<file path="src/rtl/lc3b_store_queue.sv">
// In-order store queue for the LC-3b out-of-order core. Entries are allocated at dispatch,
// resolve their address and data out of order, and drain to memory in order once committed.
module lc3b_store_queue #(
    parameter int DEPTH = 8,
    parameter int ROB_W = 4
) (
    input  logic                     clk,
    input  logic                     reset,
    input  logic                     alloc_valid,
    output logic                     alloc_ready,
    input  logic [ROB_W-1:0]         alloc_rob_id,
    input  logic [1:0]               alloc_op,
    input  logic                     alloc_val_ready,
    input  logic [15:0]              alloc_value,
    input  logic [ROB_W-1:0]         alloc_val_rob_id,
    output logic [$clog2(DEPTH)-1:0] alloc_idx,
    input  logic                     agu_valid,
    input  logic [$clog2(DEPTH)-1:0] agu_idx,
    input  logic [15:0]              agu_address,
    input  logic                     cdb_ready,
    input  logic [ROB_W-1:0]         cdb_dest,
    input  logic [15:0]              cdb_value,
    input  logic                     commit_valid,
    input  logic                     flush,
    output logic                     mem_write,
    output logic [15:0]              mem_address,
    output logic [15:0]              mem_wdata,
    output logic [1:0]               mem_wmask,
    input  logic                     mem_resp,
    input  logic [15:0]              query_address,
    output logic                     query_conflict,
    output logic                     empty
);
    localparam int IW = $clog2(DEPTH);
    localparam logic [1:0] OP_STB = 2'd1;

    typedef enum logic {IDLE, WRITE} state_t;
    state_t state, state_next;

    logic [IW-1:0]    head, tail;
    logic [IW:0]      count, ccount, ccount_c;
    logic [DEPTH-1:0] ent_valid, ent_addr_ready, ent_val_ready, keep;
    logic [1:0]       ent_op      [DEPTH];
    logic [15:0]      ent_value   [DEPTH];
    logic [15:0]      ent_address [DEPTH];
    logic [ROB_W-1:0] ent_val_rob [DEPTH];
    logic             do_alloc, do_pop, do_commit, head_ready;
    logic [IW-1:0]    off;
    logic             unused_ok;

    assign alloc_ready = (count != (IW+1)'(DEPTH));
    assign alloc_idx   = tail;
    assign empty       = (count == '0);
    assign mem_write   = (state == WRITE);
    assign do_alloc    = alloc_valid && alloc_ready && !flush;
    assign do_pop      = (state == WRITE) && mem_resp;
    assign do_commit   = commit_valid && (ccount != count);
    assign ccount_c    = ccount + (IW+1)'(do_commit);
    assign head_ready  = ent_valid[head] && ent_addr_ready[head] && ent_val_ready[head];
    assign unused_ok   = ^{alloc_rob_id, query_address[0]};

    // Entries at or beyond head+ccount (after this cycle's commit) are the ones a flush drops.
    always_comb begin
        keep = '0;
        off  = '0;
        for (int i = 0; i < DEPTH; i++) begin
            off     = IW'(i) - head;
            keep[i] = ({1'b0, off} < ccount_c);
        end
    end

    always_comb begin
        query_conflict = 1'b0;
        for (int i = 0; i < DEPTH; i++) begin
            if (ent_valid[i] && (!ent_addr_ready[i] ||
                                 ent_address[i][15:1] == query_address[15:1]))
                query_conflict = 1'b1;
        end
    end

    always_ff @(posedge clk) begin
        if (reset) state <= IDLE;
        else       state <= state_next;
    end

    always_comb begin
        state_next = state;
        case (state)
            IDLE:    if (ccount != '0 && head_ready) state_next = WRITE;
            WRITE:   if (mem_resp) state_next = IDLE;
            default: state_next = IDLE;
        endcase
    end

    // Memory request is captured once on entry to WRITE so it cannot move while the write is outstanding.
    always_ff @(posedge clk) begin
        if (reset) begin
            mem_address <= '0;
            mem_wdata   <= '0;
            mem_wmask   <= '0;
        end else if (state == IDLE && state_next == WRITE) begin
            mem_address <= {ent_address[head][15:1], 1'b0};
            if (ent_op[head] == OP_STB) begin
                mem_wmask <= ent_address[head][0] ? 2'b10 : 2'b01;
                mem_wdata <= ent_address[head][0] ? {ent_value[head][7:0], 8'h00}
                                                  : {8'h00, ent_value[head][7:0]};
            end else begin
                mem_wmask <= 2'b11;
                mem_wdata <= ent_value[head];
            end
        end
    end

    always_ff @(posedge clk) begin
        if (reset) begin
            head           <= '0;
            tail           <= '0;
            count          <= '0;
            ccount         <= '0;
            ent_valid      <= '0;
            ent_addr_ready <= '0;
            ent_val_ready  <= '0;
        end else begin
            head   <= head + IW'(do_pop);
            ccount <= ccount_c - (IW+1)'(do_pop);
            if (flush) begin
                tail  <= head + ccount_c[IW-1:0];
                count <= ccount_c - (IW+1)'(do_pop);
            end else begin
                tail  <= tail + IW'(do_alloc);
                count <= count + (IW+1)'(do_alloc) - (IW+1)'(do_pop);
            end

            for (int i = 0; i < DEPTH; i++) begin
                if (flush && !keep[i])
                    ent_valid[i] <= 1'b0;
                if (cdb_ready && ent_valid[i] && !ent_val_ready[i] && ent_val_rob[i] == cdb_dest) begin
                    ent_value[i]     <= cdb_value;
                    ent_val_ready[i] <= 1'b1;
                end
            end

            if (do_pop)
                ent_valid[head] <= 1'b0;

            if (agu_valid && ent_valid[agu_idx]) begin
                ent_address[agu_idx]    <= agu_address;
                ent_addr_ready[agu_idx] <= 1'b1;
            end

            // A new entry can pick its data straight off the CDB in the cycle it is allocated.
            if (do_alloc) begin
                ent_valid[tail]      <= 1'b1;
                ent_addr_ready[tail] <= 1'b0;
                ent_op[tail]         <= alloc_op;
                ent_val_rob[tail]    <= alloc_val_rob_id;
                if (alloc_val_ready) begin
                    ent_value[tail]     <= alloc_value;
                    ent_val_ready[tail] <= 1'b1;
                end else if (cdb_ready && cdb_dest == alloc_val_rob_id) begin
                    ent_value[tail]     <= cdb_value;
                    ent_val_ready[tail] <= 1'b1;
                end else begin
                    ent_value[tail]     <= alloc_value;
                    ent_val_ready[tail] <= 1'b0;
                end
            end
        end
    end
endmodule

</file>
<file path="config.mk">
export PLATFORM = asap7
export DESIGN_NAME = lc3b_store_queue
export DESIGN_NICKNAME = d
export VERILOG_FILES = /design/src/rtl/lc3b_store_queue.sv
export SDC_FILE = /design/constraint.sdc
export NUM_CORES = 1
export LEC_CHECK = 0
export ABC_AREA = 1
export BUFFER_PORTS_ARGS = -buffer_cell BUFx2_ASAP7_75t_R
export CORE_ASPECT_RATIO = 0.8
export CORE_MARGIN = 1
export CORE_UTILIZATION = 31
export CORNER = TC
export CTS_BUF_LIST = BUFx8_ASAP7_75t_R BUFx16f_ASAP7_75t_R
export DETAILED_ROUTE_END_ITERATION = 6
export PLACE_DENSITY_LB_ADDON = 0.3
export SLEW_MARGIN = 20
export SYNTH_ARGS = -nofsm -noshare
export SYNTH_HDL_FRONTEND = slang
export SYNTH_SLANG_ARGS = --single-unit
</file>
<file path="constraint.sdc">
# times in ps, capacitances in fF
create_clock -name clk -period 480 [get_ports clk]
set_clock_uncertainty 15 [all_clocks]
set_input_delay 0 -clock clk [delete_from_list [all_inputs] [get_ports clk]]
set_output_delay 0 -clock clk [all_outputs]
set_load 1 [all_outputs]
</file>
==> results of run 1 <==
## metrics by stage
stage / area (um2) / hold slack [ps]
floorplan: 329.1 / -7.226
global placement: 338.4 / 17.34
detailed placement: 338.4 / 17.64
CTS: 376.0 / 0.1024
global route: 376.7 / 1.170
finish: 376.7 / 6.921
## per-layer routing
| layer | vias to the layer above | share of wire | global-route usage |
|---|---|---|---|
| M3 | 1359 | 0.42 | 0.1591 |
| M6 | 0 | 0.00022 | 0 |
| M5 | 2 | 0.023 | 0.01360 |
| M1 | 9665 | - | - |
| M4 | 146 | 0.095 | 0.02166 |
| M2 | 13919 | 0.46 | 0.2452 |
| M7 | - | 0 | 0 |
## sequential cells by signal (all words and copies together) (netlist names)
signal	cells
mem_wdata	16
ent_val_rob	32
head	3
ent_op	16
mem_write	1
ent_addr_ready	8
ent_address	128
count	4
mem_wmask	2
ent_valid	8
alloc_idx	3
ent_val_ready	8
ent_value	128
mem_address	15
ccount	4
## cells by family after synthesis
| kind of cell | after synthesis | synth area share |
|---|---|---|
| AO/OA/AOI/OAI | 802 | 0.2580 |
| buffers and inverters | 489 | 0.08405 |
| AND/OR/NAND/NOR | 864 | 0.2394 |
| adder cells (fa/ha/maj) | 5 | 0.002880 |
| flip-flops | 376 | 0.3332 |
| other | 1 | 0.0001329 |
| XOR/XNOR | 169 | 0.08236 |
## final cells by class
cell class	count	area share
Sequential cell	376	0.2912
Timing Repair Buffer	563	0.1138
Multi-Input combinational cell	1840	0.5093
Clock inverter	8	0.002361
Tie cell	1	0.0001161
Clock buffer	33	0.02617
Inverter	307	0.03627
Tap cell	268	0.02075
## placed cells by master (no fill, tap or decap), types with 87 or more instances in the layout
cell,synthesis,final
DFFHQNx1_ASAP7_75t_R,376,374
BUFx2_ASAP7_75t_R,159,493
NOR2x1_ASAP7_75t_R,324,323
INVx1_ASAP7_75t_R,299,295
AOI21x1_ASAP7_75t_R,105,105
OAI21x1_ASAP7_75t_R,112,112
AND2x2_ASAP7_75t_R,87,87
XOR2x2_ASAP7_75t_R,138,138
AO21x1_ASAP7_75t_R,365,365
NAND2x1_ASAP7_75t_R,213,212
## worst min-delay path, delay by kind of cell
kind,cells,cell delay (ps)
buf+inv,2,43
simple gates,3,51
compound gates,2,37
## path summary, 6_finish.rpt
| path | from | depth (start not counted) | slack [ps] | to |
|---|---|---|---|---|
| setup reg to reg | count[1] | 11 | 14 | ent_value[5][10] |
| hold / removal | cdb_ready | 7 | 7 | ent_val_ready[2] |
| hold reg to reg | ent_value[2][6] | 1 | 37 | ent_value[2][6] |
| setup / recovery | count[1] | 11 | 14 | ent_value[5][10] |
## repair_timing
| action | 4_1_cts | 5_1_grt |
|---|---|---|
| hold endpoints to repair | 355 | 0 |
| gates resized for setup | 0 | 4 |
| setup buffers | 0 | 5 |
| hold buffers | 369 | 0 |
| setup endpoints to repair | 0 | 30 |
## power by group
group          total (uW)  internal (uW)  switching, uW
registers            1210           1130           82.4
clock network         805            441            364
logic                 616            331            284
total                2630           1900            731
==> reports/summary.md, run 1 <==
- **result of the run** finished, final reports clean
- **total grt overflow** 0
- **TritonRoute pass-1 iters** 4
- **clock slew at the register clock pins of the worst setup and hold paths** 20 ps
- **clock tree sinks** 376
- **number of diodes** 0
- **time the worst path needs with I/O delays and setup** 465.6 ps
- **cell count after synthesis** 2706
- **multi-input logic area** 191.9 um2
- **filler instances** 5233
- **global-route wire length before repair** 13270 um
- **largest buffer count on any clock path** 3
- **maximum number of pins on one net before global-route repair** 78
- **width of the chip** 38.43 um
- **top cell type's share of synthesized area** 0.3332
- **clock tree root buffer cell** BUFx8_ASAP7_75t_R
- **# setup viols final** 0
- **standard-cell row count** 107
- **layout-stage area growth over the synthesis result** 14.47%
- **cell total after placement** 2981
- **Port Buffers** 124
- **most frequent cells after synthesis** 376 x DFFHQNx1_ASAP7_75t_R, 365 x AO21x1_ASAP7_75t_R, 324 x NOR2x1_ASAP7_75t_R
- **Worst IR Drop VDD** 0.003018 V
- **Maximum Capacitance Violations** 0
- **I/O Pins** 131
- **final core utilization** 0.3582
- **start-to-end type of the worst setup path** register to register
- **HPWL Detailed** 6340 um
- **max frequency** 2148 MHz
- **dominant cell by count in the synthesized netlist** DFFHQNx1_ASAP7_75t_R
- **P_leak** 0.3566 uW
- **Worst Path Buf+Inv** 3
- **CP top delay family** simple AND/OR/NAND/NOR gates
- **final total negative setup slack** 0 ps
- **cts bufs inserted** 23
- **Routed Antenna Nets** 0
- **Top FF cell, synth** DFFHQNx1_ASAP7_75t_R
- **final cycle utilization of the critical path** 0.9700
- **netlist area before placement** 329.1 um2
- **biggest area consumer among synthesized cells** DFFHQNx1_ASAP7_75t_R
- **GRT Util Overall** 0.08983
- **Net Count, Synth** 2800
- **cell-by-cell trace of the critical path** NAND2x1 > OR3x2 > NAND2x2 > NOR2x2 > AND2x2 > OAI21x1 > BUFx3 > AO21x1 > BUFx2 > OAI21x1 > BUFx2
- **total power density per cell area** 6984 mW/mm2
- **M3 wire length** 3864 um
- **slowest cell delay on critical path** 79 ps
- **per-cell via count in the routed design** 7.388
- **Worst setup EP type** register
- **M4 Routed Length** 877 um
- **M2 layer wirelength in the final routing** 4245 um
- **overall die height** 31.14 um
- **Max Transition Viols Final** 0
- **RD Place Congestion** 0.5705
- **Skew-Pair Late Insertion Delay** 99 ps
- **via count of the first global-routing pass** 21.64k
- **total DRC errors in the routed layout** 0
- **synth top area cells** DFFHQNx1_ASAP7_75t_R 33%, AO21x1_ASAP7_75t_R 9.7%, NOR2x1_ASAP7_75t_R 8.6%, XOR2x2_ASAP7_75t_R 6.7%, NAND2x1_ASAP7_75t_R 5.7%
- **distinct cell type count after synthesis** 45
- **First DRT Iteration DRCs** 458
- **total power of the final layout** 2631 uW
- **Least-Margin Pin Slew** 196.0 ps
- **wire length after detailed routing** 9200 um
- **required time reported for the critical path endpoint** 558 ps
- **startpoint type of the worst setup path** register
- **hold crit path type** input port to register
- **worst-path maximum fanout** 11
- **standard cell with the maximum stage delay on the critical path** DFFHQNx1_ASAP7_75t_R
- **number of non-filler instances in the completed layout** 3396
- **Yosys Warn Count** 1
- **storage element area** 109.7 um2
- **worst setup timing slack at the placement stage** 16.00 ps
- **Slew HR** 0.3875
- **final worst-path setup slack** 14.40 ps
- **total via count in the routed design** 25.09k
- **post-synthesis async set-or-reset flop share** 0
- **standard cell core area** 0.001051 mm2
- **routed length per instance** 2.709 um
- **signal arrival time at the worst endpoint** 543 ps
- **TritonCTS clock tree** done
- **area of the die** 0.001197 mm2
- **FF+latch count, synth** 376
- **total count of hold-check failures in the final report** 0
- **RSZ-0062 raised after global routing** false
- **number of nets in the layout** 3206
- **number of levels the H-tree was split into** 1
- **fraction of final layout cells with drive strength greater than 1** 0.3264
- **initial standard-cell utilization of the core** 0.3130
- **proportion of synthesized chip area in sequential cells** 0.3332
- **average footprint of a synthesized cell** 0.1216 um2
No activity file was read; power rests on OpenSTA's default activity.
==> run 2, diff against run 1 <==
--- a/config.mk
+++ b/config.mk
@@ -7,6 +7,7 @@
 export LEC_CHECK = 0
 export ABC_AREA = 1
 export BUFFER_PORTS_ARGS = -buffer_cell BUFx2_ASAP7_75t_R
+export CAP_MARGIN = 20
 export CORE_ASPECT_RATIO = 0.8
 export CORE_MARGIN = 1
 export CORE_UTILIZATION = 31
==> constraint.sdc (replaced) <==
# times in ps, capacitances in fF
create_clock -name clk -period 480 [get_ports clk]
set_clock_uncertainty 15 [all_clocks]
set_input_delay 24 -clock clk [delete_from_list [all_inputs] [get_ports clk]]
set_output_delay 24 -clock clk [all_outputs]
set_load 1 [all_outputs]
==> run 2 against run 1 <==
  * Flip-flop and latch count unchanged
  * Total power down 4.0%
  * Setup slack worse by 1.2 ps
  * Count of clock-buffer cells in the layout down 6
  * Non-clock buffer count down 126
  * Via count down 1.6%
  * Design area down 3.0%
  * Fmax down 0.26%
  * Die area unchanged
  * Sequential share of layout area up 0.91 points
  * Clock power down 11%
  * Utilization down 1.1 points
  * Largest cell class unchanged
==> reports/summary.md, run 2 (synthesized netlist as in run 1, its figures left out) <==
- **commonest non-fill, non-tap cell in the layout** BUFx2_ASAP7_75t_R, unchanged
- **width of the chip** 38.43 um, unchanged
- **final total negative setup slack** 0 ps, unchanged
- **number of nets in the layout** 3080, was 3206
- **worst setup timing slack at the placement stage** 21.48 ps, was 16.00 ps
- **cell total after placement** 2976, was 2981
- **worst-path maximum fanout** 10, was 11
- **result of the run** finished, final reports clean, unchanged
- **maximum number of pins on one net before global-route repair** 83, was 78
- **Worst IR Drop VDD** 0.003227 V, was 0.003018 V
- **First DRT Iteration DRCs** 352, was 458
- **number of non-filler instances in the completed layout** 3270, was 3396
- **Maximum Capacitance Violations** 0, unchanged
- **TritonCTS clock tree** done, unchanged
- **r2r worst-path depth** 12, was 11
- **layout-stage area growth over the synthesis result** 11.03%, was 14.47%
- **initial standard-cell utilization of the core** 0.3130, unchanged
- **clock slew at the register clock pins of the worst setup and hold paths** 20 ps, about the same
- **clock tree sinks** 376, unchanged
- **global-route wire length before repair** 13170 um, was 13270 um
- **TritonRoute pass-1 iters** 4, unchanged
- **Least-Margin Pin Slew** 236.8 ps, was 196.0 ps
- **origin of the worst min-delay path** cdb_value[11], was cdb_ready
- **number of diodes** 0, unchanged
- **reg-to-reg endpoint** ent_value[6][1], was ent_value[5][10]
- **per-cell via count in the routed design** 7.550, was 7.388
- **Routed Antenna Nets** 0, unchanged
- **cell-by-cell trace of the critical path** INVx2 > OR3x2 > NAND2x2 > NOR2x2 > AND2x4 > NOR2x1 > NOR2x1 > BUFx3 > OA21x2 > BUFx2 > AO21x1 > BUFx2, was NAND2x1 > OR3x2 > NAND2x2 > NOR2x2 > AND2x2 > OAI21x1 > BUFx3 > AO21x1 > BUFx2 > OAI21x1 > BUFx2
- **multi-input logic area** 191.7 um2, was 191.9 um2
- **hold crit path type** input port to register, unchanged
- **standard cell core area** 0.001051 mm2, unchanged
- **RD Place Congestion** 0.5757, was 0.5705
- **largest buffer count on any clock path** 3, unchanged
- **total power density per cell area** 6914 mW/mm2, was 6984 mW/mm2
- **RSZ-0062 raised after global routing** false, unchanged
- **total via count in the routed design** 24.69k, was 25.09k
- **Max Transition Viols Final** 0, unchanged
- **Port Buffers** 124, unchanged
- **Slew HR** 0.2599, was 0.3875
- **number of levels the H-tree was split into** 1, unchanged
- **start-to-end type of the worst setup path** register to register, unchanged
- **total grt overflow** 0, unchanged
- **via count of the first global-routing pass** 21.22k, was 21.64k
- **storage element area** 109.7 um2, about the same
- **final worst-path setup slack** 13.17 ps, was 14.40 ps
- **filler instances** 5124, was 5233
- **routed length per instance** 2.808 um, was 2.709 um
- **total DRC errors in the routed layout** 0, unchanged
- **I/O Pins** 131, unchanged
- **smallest hold slack** 4.808 ps, was 6.921 ps
- **startpoint type of the worst setup path** register, unchanged
- **slowest cell delay on critical path** 73 ps, was 79 ps
- **Top Registers** ent_address x128, ent_value x128, ent_val_rob x32, unchanged
- **clock tree root buffer cell** BUFx8_ASAP7_75t_R, unchanged
- **total count of hold-check failures in the final report** 0, unchanged
- **cts bufs inserted** 23, unchanged
- **HPWL Detailed** 6307 um, was 6340 um
- **standard cell with the maximum stage delay on the critical path** DFFHQNx2_ASAP7_75t_R, was DFFHQNx1_ASAP7_75t_R
- **number of cells on the worst hold path** 5, was 7
- **most frequent cells in the layout** 375 x BUFx2_ASAP7_75t_R, 372 x DFFHQNx1_ASAP7_75t_R, 365 x AO21x1_ASAP7_75t_R, was 493 x BUFx2_ASAP7_75t_R, 374 x DFFHQNx1_ASAP7_75t_R, 365 x AO21x1_ASAP7_75t_R
- **P_leak** 0.3425 uW, was 0.3566 uW
- **max frequency** 2142 MHz, was 2148 MHz
- **fraction of final layout cells with drive strength greater than 1** 0.2965, was 0.3264
- **signal arrival time at the worst endpoint** 539 ps, was 543 ps
- **area of the die** 0.001197 mm2, unchanged
- **time the worst path needs with I/O delays and setup** 466.8 ps, was 465.6 ps
- **setup slack of the most critical reg-to-reg path** 13 ps, was 14 ps
- **standard-cell row count** 107, unchanged
- **capture endpoint of the worst hold path** ent_value[3][11], was ent_val_ready[2]
- **wire length after detailed routing** 9181 um, was 9200 um
- **GRT Util Overall** 0.08956, was 0.08983
- **# setup viols final** 0, unchanged
- **Worst setup EP type** register, unchanged
- **overall die height** 31.14 um, unchanged
- **Skew-Pair Late Insertion Delay** 96 ps, was 99 ps
- **final cycle utilization of the critical path** 0.9726, was 0.9700
- **required time reported for the critical path endpoint** 553 ps, was 558 ps
- **reg-to-reg startpoint** count[2], was count[1]
-- run 2: final cells by class --
type                            count  share of cell area
Inverter                          307             0.03735
Multi-Input combinational cell   1840              0.5248
Clock buffer                       27             0.02211
Sequential cell                   376              0.3003
Tap cell                          268             0.02139
Clock inverter                     14            0.002235
Tie cell                            1           0.0001197
Timing Repair Buffer              437             0.09174
-- run 2: what timing repair did --
action,4_1_cts,5_1_grt
endpoints found under the hold margin,335,0
resized for setup,0,3
setup buffers,0,2
setup endpoints to repair,0,23
hold buffers,251,0
-- run 2: worst max-delay path by stage --
stage	from	to	slack (ps)	cells after the start
finish	count[2]	ent_value[6][1]	13	12
global route	count[2]	ent_value[6][1]	1	12
CTS	count[2]	ent_value[1][1]	7	11
detailed placement	count[0]	ent_value[7][12]	21	10
global placement	count[0]	ent_value[5][12]	24	10
floorplan	head[0]	alloc_idx[2]	59	11
-- run 2: critical path, delay by kind of cell, from the launching register on --
| kind | cells | cell delay [ps] |
|---|---|---|
| AO/OA/AOI/OAI | 2 | 45 |
| flip-flops | 1 | 73 |
| AND/OR/NAND/NOR | 6 | 211 |
| buffers and inverters | 4 | 99 |
-- run 2: through the flow --
step	total power [uW]	area, um2	utilization
after detailed placement	1792	337.8	0.3213
after global placement	1791	337.8	0.3213
after global routing	2592	365.4	0.3475
final	2526	365.4	0.3475
after floorplan	1714	329.1	-
after CTS	2530	365.0	0.3472
-- run 2: per-layer routing --
layer | up-vias | wire, um | global-route usage
M7 | - | 0 | 0
M6 | 0 | 0 | 0
M5 | 0 | 223 | 0.01460
M4 | 147 | 932 | 0.02465
M3 | 1346 | 3831 | 0.1575
M2 | 13784 | 4194 | 0.2421
M1 | 9413 | - | -
-- run 2: power breakdown --
group	switching [uW]	internal (uW)	leakage [uW]	total [uW]
sequential	83.3	1130	0.0825	1210
combinational	279	319	0.247	598
clock	352	364	0.0134	716
total	714	1810	0.342	2530
==> run 3, diff against run 2 <==
--- a/config.mk
+++ b/config.mk
@@ -12,7 +12,6 @@
 export CORE_MARGIN = 1
 export CORE_UTILIZATION = 31
 export CORNER = TC
-export CTS_BUF_LIST = BUFx8_ASAP7_75t_R BUFx16f_ASAP7_75t_R
 export DETAILED_ROUTE_END_ITERATION = 6
 export PLACE_DENSITY_LB_ADDON = 0.3
 export SLEW_MARGIN = 20
==> run 3 against run 2 <==
  * Count of clock-buffer cells in the layout grew 9
  * Critical path type unchanged
  * Via count grew 0.23%
  * Final cell count grew 0.12%
  * Worst hold slack lost 0.13 ps
  * Global-route usage is essentially flat
  * Critical path depth is the same
  * Setup slack lost 0.62 ps
  * Total power grew 2.3%
  * Clock power grew 8.0%
  * Combinational power is essentially flat
  * Non-clock buffer count grew 4
  * Utilization grew 0.12 points
==> reports/summary.md, run 3 (synthesized netlist as in run 1, its figures left out) <==
- **Max Transition Viols Final** 0, unchanged
- **via count of the first global-routing pass** 21.23k, was 21.22k
- **RD Place Congestion** 0.5757, unchanged
- **standard cell with the maximum stage delay on the critical path** DFFHQNx2_ASAP7_75t_R, unchanged
- **standard-cell row count** 107, unchanged
- **First DRT Iteration DRCs** 363, was 352
- **wire length after detailed routing** 9173 um, was 9181 um
- **hold crit path type** input port to register, unchanged
- **per-cell via count in the routed design** 7.559, was 7.550
- **most frequent cells in the layout** 384 x BUFx2_ASAP7_75t_R, 372 x DFFHQNx1_ASAP7_75t_R, 365 x AO21x1_ASAP7_75t_R, was 375 x BUFx2_ASAP7_75t_R, 372 x DFFHQNx1_ASAP7_75t_R, 365 x AO21x1_ASAP7_75t_R
- **P_leak** 0.3446 uW, was 0.3425 uW
- **Worst Path Buf+Inv** 4, unchanged
- **# setup viols final** 0, unchanged
- **startpoint type of the worst setup path** register, unchanged
- **slowest cell delay on critical path** 73 ps, about the same
- **maximum number of pins on one net before global-route repair** 83, unchanged
- **number of levels the H-tree was split into** 1, unchanged
- **time the worst path needs with I/O delays and setup** 467.4 ps, was 466.8 ps
- **max frequency** 2139 MHz, was 2142 MHz
- **start-to-end type of the worst setup path** register to register, unchanged
- **total via count in the routed design** 24.75k, was 24.69k
- **clock tree sinks** 376, unchanged
- **layout-stage area growth over the synthesis result** 11.43%, was 11.03%
- **final core utilization** 0.3487, was 0.3475
- **overall die height** 31.14 um, unchanged
- **final worst-path setup slack** 12.56 ps, was 13.17 ps
- **result of the run** finished, final reports clean, unchanged
- **Worst IR Drop VDD** 0.003236 V, was 0.003227 V
- **filler instances** 5129, was 5124
- **Skew-Pair Late Insertion Delay** 96 ps, about the same
- **number of nets in the layout** 3084, was 3080
- **number of diodes** 0, unchanged
- **Top Registers** ent_address x128, ent_value x128, ent_val_rob x32, unchanged
- **initial standard-cell utilization of the core** 0.3130, unchanged
- **I/O Pins** 131, unchanged
- **GRT Util Overall** 0.08963, was 0.08956
- **total count of hold-check failures in the final report** 0, unchanged
- **worst setup timing slack at the placement stage** 21.48 ps, unchanged
- **TritonCTS clock tree** done, unchanged
- **final cycle utilization of the critical path** 0.9738, was 0.9726
- **cell total after placement** 2976, unchanged
- **cts bufs inserted** 23, unchanged
- **M4 Routed Length** 935 um, was 932 um
- **routed length per instance** 2.802 um, was 2.808 um
- **commonest non-fill, non-tap cell in the layout** BUFx2_ASAP7_75t_R, unchanged
- **worst-path maximum fanout** 10, unchanged
- **M3 wire length** 3837 um, was 3831 um
- **Routed Antenna Nets** 0, unchanged
- **signal arrival time at the worst endpoint** 540 ps, was 539 ps
- **total DRC errors in the routed layout** 0, unchanged
- **total power of the final layout** 2584 uW, was 2526 uW
- **global-route wire length before repair** 13180 um, was 13170 um
- **required time reported for the critical path endpoint** 553 ps, about the same
- **total power density per cell area** 7046 mW/mm2, was 6914 mW/mm2
- **width of the chip** 38.43 um, unchanged
- **Slew HR** 0.2764, was 0.2599
- **largest buffer count on any clock path** 3, unchanged
- **Port Buffers** 124, unchanged
- **Least-Margin Pin Slew** 231.6 ps, was 236.8 ps
- **standard cell core area** 0.001051 mm2, unchanged
- **number of non-filler instances in the completed layout** 3274, was 3270
- **Worst setup EP type** register, unchanged
- **HPWL Detailed** 6307 um, unchanged
- **M2 layer wirelength in the final routing** 4186 um, was 4194 um
- **clock tree root buffer cell** BUFx8_ASAP7_75t_R, unchanged
- **CP top delay family** simple AND/OR/NAND/NOR gates, unchanged
- **cell-by-cell trace of the critical path** INVx2 > OR3x2 > NAND2x2 > NOR2x2 > AND2x4 > NOR2x1 > NOR2x1 > BUFx3 > OA21x2 > BUFx2 > AO21x1 > BUFx2, unchanged
- **Maximum Capacitance Violations** 0, unchanged
- **clock slew at the register clock pins of the worst setup and hold paths** 20 ps, about the same
- **fraction of final layout cells with drive strength greater than 1** 0.2991, was 0.2965
- **RSZ-0062 raised after global routing** false, unchanged
- **total grt overflow** 0, unchanged
- **TritonRoute pass-1 iters** 4, unchanged
- **final total negative setup slack** 0 ps, unchanged
- **area of the die** 0.001197 mm2, unchanged
-- run 3: cell count changes in the layout (fill, tap and decap cells not counted), sizes merged --
cell / before / now
INV: 321 / 312
BUF: 464 / 477
-- run 3: per-layer routing --
metal,vias to the layer above,global-route usage,part of all wire
M7,-,0,0
M6,0,0,0.00011
M5,2,0.01347,0.023
M4,157,0.02423,0.10
M3,1375,0.1585,0.42
M2,13792,0.2427,0.46
M1,9422,-,-
-- run 3: path summary, 6_finish.rpt --
kind         slack, ps          endpoint       startpoint  cells after the start
max reg2reg         13   ent_value[6][1]         count[2]                     12
min                  5  ent_value[3][11]    cdb_value[11]                      5
min reg2reg         37   ent_value[2][6]  ent_value[2][6]                      1
max                 13   ent_value[6][1]         count[2]                     12
-- run 3: final cells by class --
| cell class | instances | area (um2) | area share |
|---|---|---|---|
| sequential | 376 | 109.7 | 0.2992 |
| multi-input combinational | 1840 | 191.7 | 0.5229 |
| tap | 268 | 7.815 | 0.02131 |
| clock buffer | 36 | 9.550 | 0.02604 |
| clock inverter | 5 | 0.3645 | 0.0009940 |
| inverter | 307 | 13.65 | 0.03722 |
| timing repair buffer | 441 | 33.81 | 0.09221 |
| tie | 1 | 0.04374 | 0.0001193 |
-- run 3: tightest hold or removal path, stage by stage --
cell,delay [ps]
BUFx2_ASAP7_75t_R,16
BUFx2_ASAP7_75t_R,19
BUFx2_ASAP7_75t_R,25
AND3x1_ASAP7_75t_R,19
OR3x1_ASAP7_75t_R,28
-- run 3: what timing repair did --
| action | in CTS | in global routing |
|---|---|---|
| endpoints found under the hold margin | 335 | 0 |
| setup buffers | 0 | 2 |
| endpoints found under the setup margin | 0 | 24 |
| hold buffers | 255 | 0 |
| gates resized for setup | 0 | 3 |
-- run 3: where the power goes --
| part | internal [uW] | leakage (uW) | switching, uW |
|---|---|---|---|
| clock | 422 | 0.0152 | 351 |
| combinational | 319 | 0.247 | 279 |
| sequential | 1130 | 0.0825 | 83.4 |
-- run 3: stage by stage --
step / hold WS (ps) / area [um2]
after floorplan: 16.77 / 329.1
final: 4.678 / 366.7
after detailed placement: 36.31 / 337.8
after global routing: 2.167 / 366.7
after global placement: 36.21 / 337.8
after CTS: 0.5951 / 366.4
